### config.mk
export PLATFORM = asap7
export DESIGN_NAME = rf_access_arbiter
export DESIGN_NICKNAME = d
export VERILOG_FILES = /design/src/rtl/rf_arb_pkg.sv /design/src/rtl/rr_arbiter.sv /design/src/rtl/rf_access_arbiter.sv
export SDC_FILE = /design/constraint.sdc
export NUM_CORES = 1
export LEC_CHECK = 0
export BUFFER_PORTS_ARGS = -buffer_cell BUFx2_ASAP7_75t_R
export CELL_PAD_IN_SITES_DETAIL_PLACEMENT = 0
export CELL_PAD_IN_SITES_GLOBAL_PLACEMENT = 1
export CORE_MARGIN = 1.2
export CORE_UTILIZATION = 36
export CORNER = BC
export DETAILED_ROUTE_END_ITERATION = 8
export HOLD_SLACK_MARGIN = 6.0
export PLACE_DENSITY = 0.88
export SLEW_MARGIN = 20
export SYNTH_ARGS = -nofsm -noshare
export SYNTH_HDL_FRONTEND = slang
export SYNTH_SLANG_ARGS = --single-unit
### constraint.sdc
# times in ps, capacitances in fF
create_clock -name CLK -period 180 [get_ports CLK]
set_input_delay 9 -clock CLK [delete_from_list [all_inputs] [get_ports CLK]]
set_output_delay 9 -clock CLK [all_outputs]
set_load 1 [all_outputs]
### src/rtl/rf_arb_pkg.sv
// rf_arb_pkg: shared state encoding and timeout counter sizing for rf_access_arbiter
package rf_arb_pkg;
  localparam int ST_W     = 2;
  localparam int TO_CNT_W = 8;
  typedef enum logic [ST_W-1:0] {
    IDLE  = 2'd0,
    ISSUE = 2'd1,
    WAIT  = 2'd2,
    RESP  = 2'd3
  } state_t;
endpackage

### src/rtl/rr_arbiter.sv
// rr_arbiter: combinational round-robin pick, first request after i_last wins
module rr_arbiter #(
  parameter int N  = 2,
  parameter int IW = $clog2(N)
) (
  input  logic [N-1:0]  i_req,
  input  logic [IW-1:0] i_last,
  output logic [N-1:0]  o_grant,
  output logic [IW-1:0] o_idx
);
  // scan from farthest to nearest so the nearest request after i_last overwrites
  always_comb begin
    logic [IW:0] j;
    o_idx = '0;
    for (int i = N; i >= 1; i--) begin
      j = {1'b0, i_last} + (IW+1)'(i);
      if (j >= (IW+1)'(N)) j = j - (IW+1)'(N);
      if (i_req[j[IW-1:0]]) o_idx = j[IW-1:0];
    end
  end
  assign o_grant = (|i_req) ? (N'(1) << o_idx) : '0;
endmodule

### src/rtl/rf_access_arbiter.sv
// rf_access_arbiter: round-robin sharing of the Register_File port (optional macro RF_ARB_TIMEOUT_EN)
module rf_access_arbiter
  import rf_arb_pkg::*;
#(
  parameter int DATA_WIDTH  = 8,
  parameter int RF_ADDR     = 4,
  parameter int NUM_REQ     = 2,
  parameter int TIMEOUT_CYC = 15
) (
  input  logic                          CLK,
  input  logic                          RST,
  input  logic [NUM_REQ-1:0]            REQ_VALID,
  input  logic [NUM_REQ-1:0]            REQ_WR,
  input  logic [NUM_REQ*RF_ADDR-1:0]    REQ_ADDR,
  input  logic [NUM_REQ*DATA_WIDTH-1:0] REQ_WDATA,
  output logic [NUM_REQ-1:0]            REQ_READY,
  output logic [NUM_REQ-1:0]            RSP_VALID,
  output logic [DATA_WIDTH-1:0]         RSP_DATA,
  output logic                          RSP_ERR,
  output logic                          WrEn,
  output logic                          RdEn,
  output logic [RF_ADDR-1:0]            Address,
  output logic [DATA_WIDTH-1:0]         WrData,
  input  logic [DATA_WIDTH-1:0]         RdData,
  input  logic                          RdData_valid
);
  localparam int IW = $clog2(NUM_REQ);

  if (NUM_REQ < 2 || NUM_REQ > 8 || TIMEOUT_CYC < 1 || TIMEOUT_CYC >= 2**TO_CNT_W) begin : g_bad_cfg
    $error("rf_access_arbiter: unsupported parameter set");
  end

  state_t                r_state, w_next;
  logic [IW-1:0]         r_last, w_idx;
  logic [NUM_REQ-1:0]    w_grant;
  logic                  r_wr;
  logic [RF_ADDR-1:0]    r_addr;
  logic [DATA_WIDTH-1:0] r_wdata, r_rdata;
  logic                  w_timeout;
  logic                  w_accept, w_done;

  rr_arbiter #(.N(NUM_REQ), .IW(IW)) u_rr (
    .i_req   (REQ_VALID),
    .i_last  (r_last),
    .o_grant (w_grant),
    .o_idx   (w_idx)
  );

  assign w_accept = (r_state == IDLE) && (|REQ_VALID);
  assign w_done   = (r_state == WAIT) && (RdData_valid || w_timeout);
  assign Address  = r_addr;
  assign WrData   = r_wdata;
  assign RSP_DATA = r_rdata;

`ifdef RF_ARB_TIMEOUT_EN
  logic [TO_CNT_W-1:0] r_cnt;
  logic                r_err;
  assign w_timeout = (r_cnt == TO_CNT_W'(TIMEOUT_CYC - 1));
  // count WAIT cycles (zero outside WAIT, so it is clear on entry) and record why WAIT ended
  always_ff @(posedge CLK or negedge RST) begin
    if (!RST) begin
      r_cnt <= '0;
      r_err <= 1'b0;
    end else begin
      r_cnt <= (r_state == WAIT) ? r_cnt + 1'b1 : '0;
      if (r_state == WAIT) r_err <= ~RdData_valid;
    end
  end
`else
  assign w_timeout = 1'b0;
`endif

  // state register
  always_ff @(posedge CLK or negedge RST) begin
    if (!RST) r_state <= IDLE;
    else      r_state <= w_next;
  end

  // next state and decoded strobes; READY is masked while reset is held
  always_comb begin
    w_next    = r_state;
    REQ_READY = '0;
    RSP_VALID = '0;
    RSP_ERR   = 1'b0;
    WrEn      = 1'b0;
    RdEn      = 1'b0;
    case (r_state)
      IDLE: begin
        REQ_READY = RST ? w_grant : '0;
        if (|REQ_VALID) w_next = ISSUE;
      end
      ISSUE: begin
        WrEn   = r_wr;
        RdEn   = ~r_wr;
        w_next = r_wr ? IDLE : WAIT;
      end
      WAIT: if (RdData_valid || w_timeout) w_next = RESP;
      default: begin
        RSP_VALID = NUM_REQ'(1) << r_last;
`ifdef RF_ARB_TIMEOUT_EN
        RSP_ERR   = r_err;
`endif
        w_next    = IDLE;
      end
    endcase
  end

  // latch the winner's request and capture the read result (zero on timeout)
  always_ff @(posedge CLK or negedge RST) begin
    if (!RST) begin
      r_last  <= IW'(NUM_REQ - 1);
      r_wr    <= 1'b0;
      r_addr  <= '0;
      r_wdata <= '0;
      r_rdata <= '0;
    end else begin
      if (w_accept) begin
        r_last  <= w_idx;
        r_wr    <= REQ_WR[w_idx];
        r_addr  <= REQ_ADDR[w_idx*RF_ADDR +: RF_ADDR];
        r_wdata <= REQ_WDATA[w_idx*DATA_WIDTH +: DATA_WIDTH];
      end
      if (w_done) r_rdata <= RdData_valid ? RdData : '0;
    end
  end
endmodule

=== Yosys cells after proc, flatten, opt, wreduce, memory -nomap -nowiden ===
Index checks and enable logic that the tools add are counted.

* Add/sub/neg operators: 4
* $lt $le $gt $ge: 5
* Multiplexer cells: 21
* Div/mod/pow operators: 0
* Equal/unequal tests: 4
* $mul: 0
* Bitwise logic cells: 1
* Reduce and logical (&&, ||, !) cells: 6
* Shift-type cells: 4

{| class="wikitable"
|+ Operators by type and width
! operator !! number
|-
| indexed part select 16 x 5 -> 8 bit || 1
|-
| 2-to-1 mux 2 bit || 7
|-
| 2-to-1 mux 1 bit || 12
|-
| 2-to-1 mux 8 bit || 1
|-
| indexed part select 8 x 4 -> 4 bit || 1
|-
| less-than comparator 1 x 2 -> 1 bit, second input constant || 3
|-
| one-hot mux 2 bit (3 select lines) || 1
|-
| greater-or-equal comparator 2 bit, second input constant || 2
|-
| left shift 1 x 1 -> 2 bit, first input constant || 2
|-
| OR reduction 3 bit || 1
|-
| adder 1 x 1 -> 2 bit, second input constant || 1
|-
| adder 1 x 2 -> 2 bit, second input constant || 1
|-
| == test 2 x 1 -> 1 bit, second input constant || 1
|-
| == test 2 bit, second input constant || 1
|-
| logical AND 1 bit || 2
|-
| logical NOT 2 bit || 1
|-
| != test 2 x 1 -> 1 bit, second input constant || 1
|-
| != test 2 bit, second input constant || 1
|-
| AND reduction 2 bit || 1
|-
| OR reduction 2 bit || 1
|-
| subtractor 1 bit, second input constant || 2
|-
| inverter 1 bit || 1
|}

* Output and inout bits: 27
* Memories kept: 0
* Flip-flop bits (word level): 24
* Memory bits (writable): 0
* Word-level logic and storage cells: 51
* Input bits: 39
* Bits in read-only memories: 0
* Bits in latches: 0

=== Longest topological paths before layout ===
Gate-level depths: netlist of run 1.

* Depth after elaboration: 11
* Mapped depth: 6
* Depth with buffers taken out: 4

=== Hierarchy ===
From an unflattened synthesis of run 1, not the netlist that was laid out.

* Cells, all modules: 149
* Area total of the unflattened synthesis: 19.275 um^2

{| class="wikitable"
|+ Modules (own cells, without submodules)
! module !! instances !! area an instance (um^2) !! cells an instance
|-
| rf_access_arbiter || 1 || 18.925 || 145
|-
| rr_arbiter || 1 || 0.350 || 4
|}

=== Least setup slack after synthesis of run 1 ===
OpenSTA, ideal clock, no wires.

* Path type: flip-flop to flip-flop
* From: reg r_state[1]
* To: reg r_addr[0] (netlist: Address[0])
* Setup slack: 29.0 ps
* Library setup time: 14.6 ps
* Period minus slack after synthesis: 151.0 ps
* Cell stages (with the launch flop): 6
* Data arrival time: 136.3 ps
* Path through: DFFASRHQNx1 AND2x4 OAI21x1 INVx2 BUFx3 OA22x2

* Cells in the longest elaborated chain, start to end: 2

{| class="wikitable"
|+ RTL lines
! what !! line !! source
|-
| from (decl) || rf_access_arbiter.sv:33 || <nowiki>state_t r_state, w_next;</nowiki>
|-
| from (signal assigned) || rf_access_arbiter.sv:76 || <nowiki>else r_state <= w_next;</nowiki>
|-
| logical NOT 2 bit || rf_access_arbiter.sv:49 || <nowiki>assign w_accept = (r_state == IDLE) && (|REQ_VALID);</nowiki>
|-
| logical AND 1 bit || rf_access_arbiter.sv:49 ||
|-
| to (signal assigned) || rf_access_arbiter.sv:120 || <nowiki>r_addr <= REQ_ADDR[w_idx*RF_ADDR +: RF_ADDR];</nowiki>
|-
| to (decl) || rf_access_arbiter.sv:37 || <nowiki>logic [RF_ADDR-1:0] r_addr;</nowiki>
|}

Every way passes these cells.
A chain may end at the register's enable or synchronous reset.

=== Worst setup path in the final report of run 1 ===
* From: reg r_state[1]
* To: reg r_rdata[0] (netlist: RSP_DATA[0])

* Cells in the longest elaborated chain, start to end: 2

{| class="wikitable"
|+ RTL lines
! what !! line !! source
|-
| == test 2 bit || rf_access_arbiter.sv:50 || <nowiki>assign w_done = (r_state == WAIT) && (RdData_valid || w_timeout);</nowiki>
|-
| logical AND 1 bit || rf_access_arbiter.sv:50 ||
|-
| to (signal assigned) || rf_access_arbiter.sv:123 || <nowiki>if (w_done) r_rdata <= RdData_valid ? RdData : '0;</nowiki>
|-
| to (decl) || rf_access_arbiter.sv:38 || <nowiki>logic [DATA_WIDTH-1:0] r_wdata, r_rdata;</nowiki>
|}

Every way passes these cells.

==> key figures, run 1 <==
Floorplan
  – Core area: 47.39 sq um
  – Die W: 9.503 um
  – Initial Utilization: 0.3834
  – IO Pins: 66
  – Die H: 9.503 um
  – Full die area: 90.31 sq um
  – Site Rows: 25

Final layout
  – Share of layout cells above drive strength 1: 0.5893
  – Non-filler cells, final: 330
  – P&R area growth vs syn: 64.60%
  – Fillers: 274
  – Antenna Cells: 0
  – Fin nets: 320
  – Design Area, Final: 29.90 sq um
  – Area of the multi-input gates: 7.130 sq um
  – Sequential Area: 9.098 sq um

Placement
  – Placed Cells: 263
  – Routability cong.: 0.5303
  – Buffers on Ports: 64
  – Dpl cell area: 24.93 sq um
  – Pre-CTS setup slack: 22.84 ps
  – Hpwl dp: 350.2 um

Timing
  – Slew Limit Fails: 0
  – Worst Tran Pin Value: 39.14 ps
  – Final Hold Fails: 0
  – Clock Skews: 3.274 ps
  – Period utilization: 0.9575
  – # setup viols final: 0
  – Fmax: 5802 MHz
  – RSZ-0062 raised after global routing: false
  – Final WS setup: 7.649 ps
  – Slew margin rel.: 0.8777
  – Minimum clock period: 172.4 ps
  – Setup TNS: 0 ps

Synth
  – YS warnings: 1
  – Count of cell types in the netlist: 19
  – #FFs+latches synth: 24
  – Post-Synthesis Cells: 130
  – Mapped Area: 18.17 sq um
  – Syn Area/Cell: 0.1397 sq um
  – Post-synthesis sequential area ratio: 0.5008

Setup path
  – Crit Path Category: reg2reg
  – RR Endpoint: RSP_DATA[0]
  – Crit. End Element: register
  – Worst reg2reg path depth: 6
  – Crit Reg-Reg Startpoint: r_state[1]
  – CP Launch Type: register
  – WP data arrival: 199 ps
  – Worst Path Required: 207 ps
  – Flop-to-flop setup slack: 8 ps
  – Critical Path Fanout Max: 13

GRT
  – First-pass GRT wire length: 775 um
  – Total GRT Usage: 0.06677
  – Vias in the first global route: 1776
  – Largest net degree at the start of global routing: 17
  – Total grt overflow: 0

Detailed routing
  – M4 wire len: 55 um
  – Initial detailed-routing violation count: 22
  – WL M2: 182 um
  – DR vias: 1747
  – Via density: 5.294
  – 1st-pass router iterations: 2
  – Routed wl M3: 216 um
  – ANT nets after route: 0
  – DRC: 0
  – Wirelength per Cell: 1.452 um
  – Routed wire length: 479 um

Power
  – Leak: 14.31 nW
  – Pwr Density: 41390 nW/um^2
  – Max IR drop VDD: 7909 uV
  – Total power: 1.238 mW

Clock tree
  – Worst-path clk slew: 33 ps
  – TritonCTS clock tree: done
  – CTS H-tree depth: 1
  – Skew-Pair Late Insertion Delay: 37 ps
  – CTS sink cnt: 24
  – Clock tree buffer depth: 2
  – Root buffer cell: BUFx2
  – Clock buffer count from CTS: 3

Min path
  – WHS Endpoint: Address[2]
  – Min-Delay Path Depth: 4
  – HP Class: in2reg
  – Hold Startpoint: REQ_ADDR[6]

Run
  – Max-cap violation count: 0

Run status
  – Status: finished, final reports clean
synthesized netlist by cell type:
master | count | area, sq um
BUFx2 | 3 | 0.2187
DFFASRHQNx1 | 24 | 9.098
TIEHIx1 | 1 | 0.04374
TIELOx1 | 1 | 0.04374
AOI21x1 | 1 | 0.1166
AND2x2 | 13 | 1.137
AND2x4 | 1 | 0.1458
NOR2x1 | 8 | 0.6998
OAI21x1 | 2 | 0.2333
OA22x2 | 13 | 1.895
OR3x1 | 1 | 0.08748
AND3x1 | 7 | 0.6124
AO21x1 | 23 | 2.012
OA21x2 | 1 | 0.1021
OR2x2 | 1 | 0.08748
BUFx3 | 2 | 0.1750
INVx1 | 24 | 1.050
BUFx6f | 2 | 0.2916
INVx2 | 2 | 0.1166
where the power goes:
group | total, mW | internal [mW] | switching, mW
combinational | 0.736 | 0.437 | 0.299
sequential | 0.408 | 0.356 | 0.0521
clock | 0.0933 | 0.0262 | 0.0671
total | 1.24 | 0.820 | 0.418
cells by family (layout without fill, tap and decap cells):
group / after synthesis / after routing / share of synthesized area
AO/OA/AOI/OAI: 40 / 40 / 0.2400
buffers and inverters: 33 / 160 / 0.1019
other: 2 / 25 / 0.004815
AND/OR/NAND/NOR: 31 / 31 / 0.1525
flip-flops: 24 / 24 / 0.5008
layer usage:
metal	part of all wire	global-route usage
M6	0	0
M5	0.052	0.02659
M4	0.11	0.02740
M3	0.45	0.1295
M7	0	0
M2	0.38	0.1424
metrics by stage:
stage	utilization	hold slack, ps
4_1_cts	0.6311	9.005
5_1_grt	0.6311	8.089
6_report	0.6311	9.259
3_5_place_dp	0.5262	14.21
2_1_floorplan	-	-16.79
3_3_place_gp	0.5262	14.08
final cells by class:
cell class | instances | area share
Clock buffer | 3 | 0.007314
Tie cell | 25 | 0.03657
Sequential cell | 24 | 0.3042
Clock inverter | 1 | 0.002438
Multi-Input combinational cell | 71 | 0.2384
Tap cell | 50 | 0.04876
Inverter | 26 | 0.03949
Timing Repair Buffer | 130 | 0.3228
worst max-delay path, stage by stage, from the launching register on:
cell and delay, ps:
DFFASRHQNx1 50, BUFx3 20, INVx2 8, AND3x1 30, BUFx6f 22, AO21x1 16
BUFx2 13
worst max-delay path by stage:
stage	start	to	slack [ps]	cells after the start
after global placement	r_state[1]	r_wr	24	5
after global routing	r_state[1]	RSP_DATA[5]	5	6
after floorplan	r_state[1]	Address[0]	29	5
after CTS	r_state[1]	RSP_DATA[4]	9	6
after detailed placement	r_state[1]	r_wr	23	5
final	r_state[1]	RSP_DATA[0]	8	6
sequential cells by signal, indices dropped and copies added (netlist names):
signal / count
RSP_DATA: 8
WrData: 8
Address: 4
r_state: 2
r_last: 1
r_wr: 1
layout by cell type, fill, tap and decap left out:
cell type / instances
AND2x2: 13
AND2x4: 1
AND3x1: 7
AO21x1: 23
AOI21x1: 1
BUFx2: 125
BUFx3: 7
BUFx6f: 1
DFFASRHQNx1: 24
INVx1: 24
INVx2: 1
INVx3: 2
NOR2x1: 8
OA21x2: 1
OA22x2: 13
OAI21x1: 2
OR2x2: 1
OR3x1: 1
TIEHIx1: 24
TIELOx1: 1
timing repair:
| item | 4_1_cts | 5_1_grt |
|---|---|---|
| endpoints found under the setup margin | 2 | 0 |
| endpoints found under the hold margin | 47 | 0 |
| setup buffers | 5 | 0 |
| resized for setup | 1 | 0 |
| hold buffers | 58 | 0 |
Power figures use the tool's default switching activity.
==> run 2, diff against run 1 <==
--- a/config.mk
+++ b/config.mk
@@ -7,3 +7,2 @@
 export LEC_CHECK = 0
-export BUFFER_PORTS_ARGS = -buffer_cell BUFx2_ASAP7_75t_R
 export CELL_PAD_IN_SITES_DETAIL_PLACEMENT = 0
@@ -11,7 +10,9 @@
 export CORE_MARGIN = 1.2
-export CORE_UTILIZATION = 36
+export CORE_UTILIZATION = 46
 export CORNER = BC
 export DETAILED_ROUTE_END_ITERATION = 8
+export DONT_BUFFER_PORTS = 1
 export HOLD_SLACK_MARGIN = 6.0
-export PLACE_DENSITY = 0.88
+export PLACE_DENSITY = 0.86
+export SETUP_SLACK_MARGIN = 15.0
 export SLEW_MARGIN = 20
==> constraint.sdc (replaced) <==
# times in ps, capacitances in fF
create_clock -name CLK -period 180 [get_ports CLK]
set_input_delay 36 -clock CLK [delete_from_list [all_inputs] [get_ports CLK]]
set_output_delay 36 -clock CLK [all_outputs]
set_load 1 [all_outputs]
==> key figures, run 2 (synthesis results as in run 1) <==
Run status
  – Status: finished, final reports clean

Clock tree
  – CTS sink cnt: 24 (unchanged)
  – CTS H-tree depth: 1 (unchanged)
  – TritonCTS clock tree: done
  – Clock buffer count from CTS: 3 (unchanged)
  – Clock tree buffer depth: 2 (unchanged)
  – Root buffer cell: BUFx2
  – Skew-Pair Late Insertion Delay: 37 ps (about the same)
  – Worst-path clk slew: 29 ps (-3 ps)

Setup path
  – Critical Path Fanout Max: 3 (-10)
  – Crit Reg-Reg Startpoint: r_state[1]
  – CP Launch Type: register
  – CP Cell Sequence: AND2x4 > OAI21x1 > INVx2 > AND3x1
  – Slowest stage delay, CP: 50 ps (about the same)
  – Worst Path Required: 144 ps (-63 ps)
  – Worst setup path startpoint: r_state[1]
  – Slowest CP cell: DFFASRHQNx1
  – Crit Path Category: reg2out
  – Flop-to-flop setup slack: 22 ps (+15 ps)
  – Worst reg2reg path depth: 6 (unchanged)
  – Crit. End Element: primary output
  – WP data arrival: 141 ps (-58 ps)
  – RR Endpoint: WrData[0]
  – End point of the critical path: REQ_READY[0]

Final layout
  – Commonest non-fill, non-tap cells in the layout: DFFASRHQNx1, TIEHIx1, INVx1, AO21x1, BUFx2
  – Fin nets: 213 (-33%)
  – Design Area, Final: 22.29 sq um (-25%)
  – P&R area growth vs syn: 22.71%
  – Share of layout cells above drive strength 1: 0.3526 (-0.2367)
  – Antenna Cells: 0 (unchanged)

Timing
  – # setup viols final: 0 (unchanged)
  – Fmax: 5637 MHz (-2.8%)
  – Minimum clock period: 177.4 ps (+5.035 ps)
  – Final Hold Fails: 0 (unchanged)
  – Slew margin rel.: 0.7618 (-0.1159)
  – Period utilization: 0.9855 (+0.02797)
  – RSZ-0062 raised after global routing: true
  – Slew Limit Fails: 0 (unchanged)
  – Worst Tran Pin Value: 76.23 ps (+37.09 ps)
  – Min Hold Slack: 9.122 ps (-0.1366 ps)
  – Clock Skews: 3.490 ps (+0.2156 ps)
  – Final WS setup: 2.614 ps (-5.035 ps)

GRT
  – Total GRT Usage: 0.06702 (+0.0002445)
  – Largest net degree at the start of global routing: 25 (+8)
  – Vias in the first global route: 1255 (-29%)
  – Total grt overflow: 0 (unchanged)
  – First-pass GRT wire length: 637 um (-18%)

Placement
  – Dpl cell area: 20.21 sq um (-19%)
  – Buffers on Ports: 0 (-100%)
  – Pre-CTS setup slack: 18.81 ps (-4.030 ps)
  – Routability cong.: 0.5237 (-1.2%)
  – Hpwl dp: 316.5 um (-9.6%)

Detailed routing
  – Wirelength per Cell: 1.940 um (+34%)
  – DRC: 0 (unchanged)
  – Via density: 6.009 (+14%)
  – Initial detailed-routing violation count: 51 (+130%)
  – Routed wire length: 421 um (-12%)
  – DR vias: 1304 (-25%)
  – 1st-pass router iterations: 4 (+2)
  – ANT nets after route: 0 (unchanged)

Floorplan
  – Initial Utilization: 0.4925 (+0.1091)
  – Core area: 36.89 sq um (-22%)
  – IO Pins: 66 (unchanged)
  – Die W: 8.684 um (-8.6%)
  – Site Rows: 22 (-12%)
  – Die H: 8.684 um (-8.6%)
  – Full die area: 75.41 sq um (-16%)

Run
  – Max-cap violation count: 0 (unchanged)

Min path
  – HP Class: in2reg
  – Hold Startpoint: REQ_VALID[1]

Power
  – Leak: 9.925 nW (-31%)
  – Max IR drop VDD: 11630 uV (+47%)
  – Pwr Density: 45270 nW/um^2 (+9.4%)
run 2: worst min path at each step:
stage	end	slack, ps	cells past startpoint
final	r_last	9	2
after global routing	RSP_DATA[6]	6	2
after CTS	WrData[6]	6	1
after detailed placement	WrData[4]	20	0
after global placement	r_last	18	0
after floorplan	r_last	10	0
run 2: critical path: cells and delay by family, from the launching register on:
kind / cells / cell delay, ps
compound gates: 1 / 11
buf+inv: 1 / 7
flops: 1 / 50
simple gates: 2 / 37
run 2: area by class of cell:
class                           count  area [sq um]
Inverter                           26         1.196
Multi-Input combinational cell     71         7.363
Timing Repair Buffer               23         1.968
Clock inverter                      1       0.07290
Tap cell                           44         1.283
Sequential cell                    24         9.098
Clock buffer                        3        0.2187
Fill cell                         200         14.59
Tie cell                           25         1.094
run 2: what timing repair did:
action                                  CTS  global route
endpoints found under the setup margin   14            14
resized for setup                         3             6
pin swaps                                 4             0
endpoints found under the hold margin    33             6
hold buffers                             10             1
setup buffers                             6             1
run 2: through the flow:
stage | total power [mW] | instances | setup TNS (ps) | util
after floorplan | 0.8203 | 153 | 0 | -
after global placement | 0.8570 | 195 | 0 | 0.5478
after detailed placement | 0.8677 | 195 | 0 | 0.5478
after CTS | 0.9988 | 215 | 0 | 0.5937
after global routing | 1.049 | 217 | -3.556 | 0.6043
final | 1.009 | 217 | 0 | 0.6043
run 2: where the power goes:
part / leakage [nW] / switching (mW) / internal [mW]
Sequential: 2.85 / 0.0509 / 0.356
Combinational: 6.90 / 0.247 / 0.266
Clock: 0.179 / 0.0637 / 0.0262
run 2: routing by layer:
metal / GRT usage / up-vias / wire length (um)
M3: 0.1210 / 105 / 185
M5: 0.04243 / 0 / 39
M7: 0 / - / 0
M6: 0 / 0 / 0
M2: 0.1367 / 682 / 147
M4: 0.03273 / 41 / 48
M1: - / 476 / -
==> run 3, diff against run 2 <==
- CORE_UTILIZATION: 46 -> 30
- PLACE_DENSITY: 0.86 -> 0.64
- SYNTH_HIERARCHICAL: not set -> 1
- SYNTH_MINIMUM_KEEP_SIZE: not set -> 0
- clock period: 180 -> 175 ps (I/O delays scaled with it)
==> key figures, run 3 <==
Floorplan
  – Die W: 10.42 um (+20%)
  – Core area: 62.15 sq um (+68%)
  – Initial Utilization: 0.3101 (-0.1824)
  – Site Rows: 29 (+32%)
  – IO Pins: 66 (unchanged)
  – Die H: 10.42 um (+20%)
  – Full die area: 108.5 sq um (+44%)

Clock tree
  – CTS sink cnt: 24 (unchanged)
  – Worst-path clk slew: 30 ps (about the same)
  – TritonCTS clock tree: done
  – Clock buffer count from CTS: 3 (unchanged)
  – Skew-Pair Late Insertion Delay: 36 ps (about the same)
  – Root buffer cell: BUFx2
  – CTS H-tree depth: 1 (unchanged)
  – Clock tree buffer depth: 2 (unchanged)

Power
  – Leak: 11.34 nW (+14%)
  – Pwr Density: 41780 nW/um^2 (-7.7%)
  – Total power: 1.012 mW (+0.33%)
  – Max IR drop VDD: 6906 uV (-41%)

Setup path
  – Slowest CP cell: DFFASRHQNx1
  – CP Cell Sequence: INVx2 > OA21x2 > AND4x2
  – RR Endpoint: r_wr
  – Worst Path Required: 140 ps (-4 ps)
  – Crit. End Element: primary output
  – Worst reg2reg path depth: 7 (+1)
  – Crit Path Category: reg2out
  – WP data arrival: 142 ps (about the same)
  – Flop-to-flop setup slack: 7 ps (-16 ps)
  – Crit Reg-Reg Startpoint: r_last
  – Critical Path Fanout Max: 3 (unchanged)
  – Slowest stage delay, CP: 53 ps (+3 ps)
  – CP Launch Type: register

Timing
  – # setup viols final: 3 (+3)
  – Minimum clock period: 177.4 ps
  – Min Hold Slack: 5.627 ps (-3.495 ps)
  – Slew margin rel.: 0.7414 (-0.02040)
  – Final WS setup: -2.387 ps (-5.000 ps)
  – Period utilization: 1.014
  – Slew Limit Fails: 0 (unchanged)
  – RSZ-0062 raised after global routing: true
  – Clock Skews: 2.765 ps (-0.7245 ps)
  – Worst Tran Pin Value: 82.76 ps (+6.530 ps)
  – Fmax: 5637 MHz
  – Final Hold Fails: 0 (unchanged)

Synth
  – YS warnings: 33 (+32)
  – Post-synth top flop: DFFASRHQNx1
  – Cell taking the most area after synthesis: DFFASRHQNx1
  – Simple-gate share of the synthesized area: 0.1566 (+0.004093)
  – Post-synthesis sequential area ratio: 0.4720 (-0.02879)
  – Post-Synthesis Cells: 149 (+15%)
  – Synth cell count leaders: INVx1, DFFASRHQNx1, AOI21x1, NAND2x1, OA211x2
  – #FFs+latches synth: 24 (unchanged)
  – Largest family of logic cells by synthesized area: compound AO/OA/AOI/OAI gates
  – Complex-gate fraction of the synthesized area: 0.2201 (-0.01985)
  – Xor/xnor share of the synthesized area: 0 (unchanged)
  – Largest cells by area after synthesis: DFFASRHQNx1, INVx1, AOI21x1, OA211x2, NAND2x1
  – Post-synth ARST share: 1.000 (unchanged)
  – Share of the synthesized area in the top cell type: 0.4720 (-0.02879)
  – Syn Area/Cell: 0.1294 sq um (-7.4%)
  – Count of cell types in the netlist: 20 (+1)
  – Adder-Cell Fraction of Synth Area: 0 (unchanged)
  – Mapped Area: 19.28 sq um (+6.1%)
  – Most common cell in the netlist: INVx1

GRT
  – Largest net degree at the start of global routing: 25 (unchanged)
  – Total GRT Usage: 0.05325 (-0.01377)
  – Total grt overflow: 0 (unchanged)
  – Vias in the first global route: 1425 (+14%)
  – First-pass GRT wire length: 733 um (+15%)

Detailed routing
  – Wirelength per Cell: 1.963 um (+1.2%)
  – 1st-pass router iterations: 2 (-2)
  – DR vias: 1420 (+8.9%)
  – Routed wire length: 479 um (+14%)
  – DRC: 0 (unchanged)
  – Initial detailed-routing violation count: 35 (-31%)
  – ANT nets after route: 0 (unchanged)
  – Via density: 5.820 (-3.2%)

Final layout
  – Most common cell after layout, fill and taps aside: INVx1
  – Antenna Cells: 0 (unchanged)
  – Non-filler cells, final: 244 (+12%)
  – P&R area growth vs syn: 25.72%
  – Commonest non-fill, non-tap cells in the layout: INVx1, DFFASRHQNx1, TIEHIx1, OA211x2, AOI21x1
  – Share of layout cells above drive strength 1: 0.3226 (-0.03002)
  – Fin nets: 227 (+6.6%)

Min path
  – HP Class: in2async

Run status
  – Violated checks: negative setup slack
  – Status: complete, but fails checks

Run
  – Max-cap violation count: 0 (unchanged)

Placement
  – Placed Cells: 223 (+14%)
  – Pre-CTS setup slack: 18.68 ps (-0.1254 ps)
  – Hpwl dp: 335.3 um (+5.9%)
  – Buffers on Ports: 0 (unchanged)
  – Routability cong.: 0.4847 (-7.4%)
## run 3: changes by cell type after synthesis, sizes merged
| cell | previous run | this run |
|---|---|---|
| AND2 | 14 | 1 |
| AND3 | 7 | 3 |
| AND4 | 0 | 10 |
| AO21 | 23 | 10 |
| AOI21 | 1 | 14 |
| BUF | 7 | 12 |
| INV | 26 | 40 |
| NAND2 | 0 | 14 |
| NOR2 | 8 | 1 |
| OA211 | 0 | 14 |
| OA22 | 13 | 0 |
| OAI21 | 2 | 0 |
| OR2 | 1 | 0 |
| OR3 | 1 | 3 |
## run 3: repair_timing
item | CTS | global route
endpoints found under the setup margin | 13 | 19
pin swaps | 25 | 3
gates resized for setup | 19 | 3
cloned | 3 | 0
setup buffers | 6 | 1
hold buffers | 4 | 4
hold endpoints to repair | 27 | 4
## run 3: how the worst max path moves through the flow
stage	startpoint	to	slack, ps	depth (start not counted)
6_report	r_last	REQ_READY[0]	-2	3
5_1_grt	r_last	REQ_READY[0]	-7	3
4_1_cts	r_last	REQ_READY[0]	-3	3
3_5_place_dp	r_last	WrData[3]	19	6
3_3_place_gp	r_last	Address[1]	21	6
2_1_floorplan	r_last	r_wr	16	7
## run 3: kinds of logic (layout without fill, tap and decap cells)
kind of cell | after synthesis | in the layout
buffers and inverters | 52 | 65
AO/OA/AOI/OAI | 39 | 40
AND/OR/NAND/NOR | 32 | 32
flip-flops | 24 | 24
other | 2 | 25
## run 3: routing by layer
metal / track usage / share of wire / wire, um / vias to the layer above
M2: 0.1136 / 0.38 / 184 / 771
M1: - / - / - / 524
M4: 0.02574 / 0.11 / 55 / 26
M5: 0.02479 / 0.067 / 32 / 0
M3: 0.09831 / 0.43 / 207 / 99
M7: 0 / 0 / 0 / -
M6: 0 / 0 / 0 / 0
## run 3: area by class of cell
cell class	count	area, sq um
timing repair buffer	22	2.274
fill	331	37.92
tie	25	1.094
tap	58	1.691
clock buffer	3	0.2187
sequential	24	9.098
multi-input combinational	72	8.019
inverter	40	1.837
## run 3: per-stage QoR
step,cell area (sq um),setup TNS (ps),utilization
finish,24.23,-5.302,0.3899
global route,24.23,-26.07,0.3899
CTS,23.71,-6.906,0.3814
detailed placement,21.48,0,0.3455
global placement,21.48,0,0.3455
floorplan,20.38,0,-
## run 3: report_power, final
group | leakage [nW] | switching, mW | total [mW] | internal [mW]
clock network | 0.130 | 0.0628 | 0.0865 | 0.0236
logic | 8.38 | 0.263 | 0.501 | 0.238
registers | 2.83 | 0.0682 | 0.425 | 0.356
## run 3: worst max-delay path: cells and delay by family, from the launching register on
family | cells | cell delay [ps]
and+or+nand+nor | 1 | 24
AOI/OAI and AO/OA | 1 | 17
buffers and inverters | 1 | 12
DFF | 1 | 53
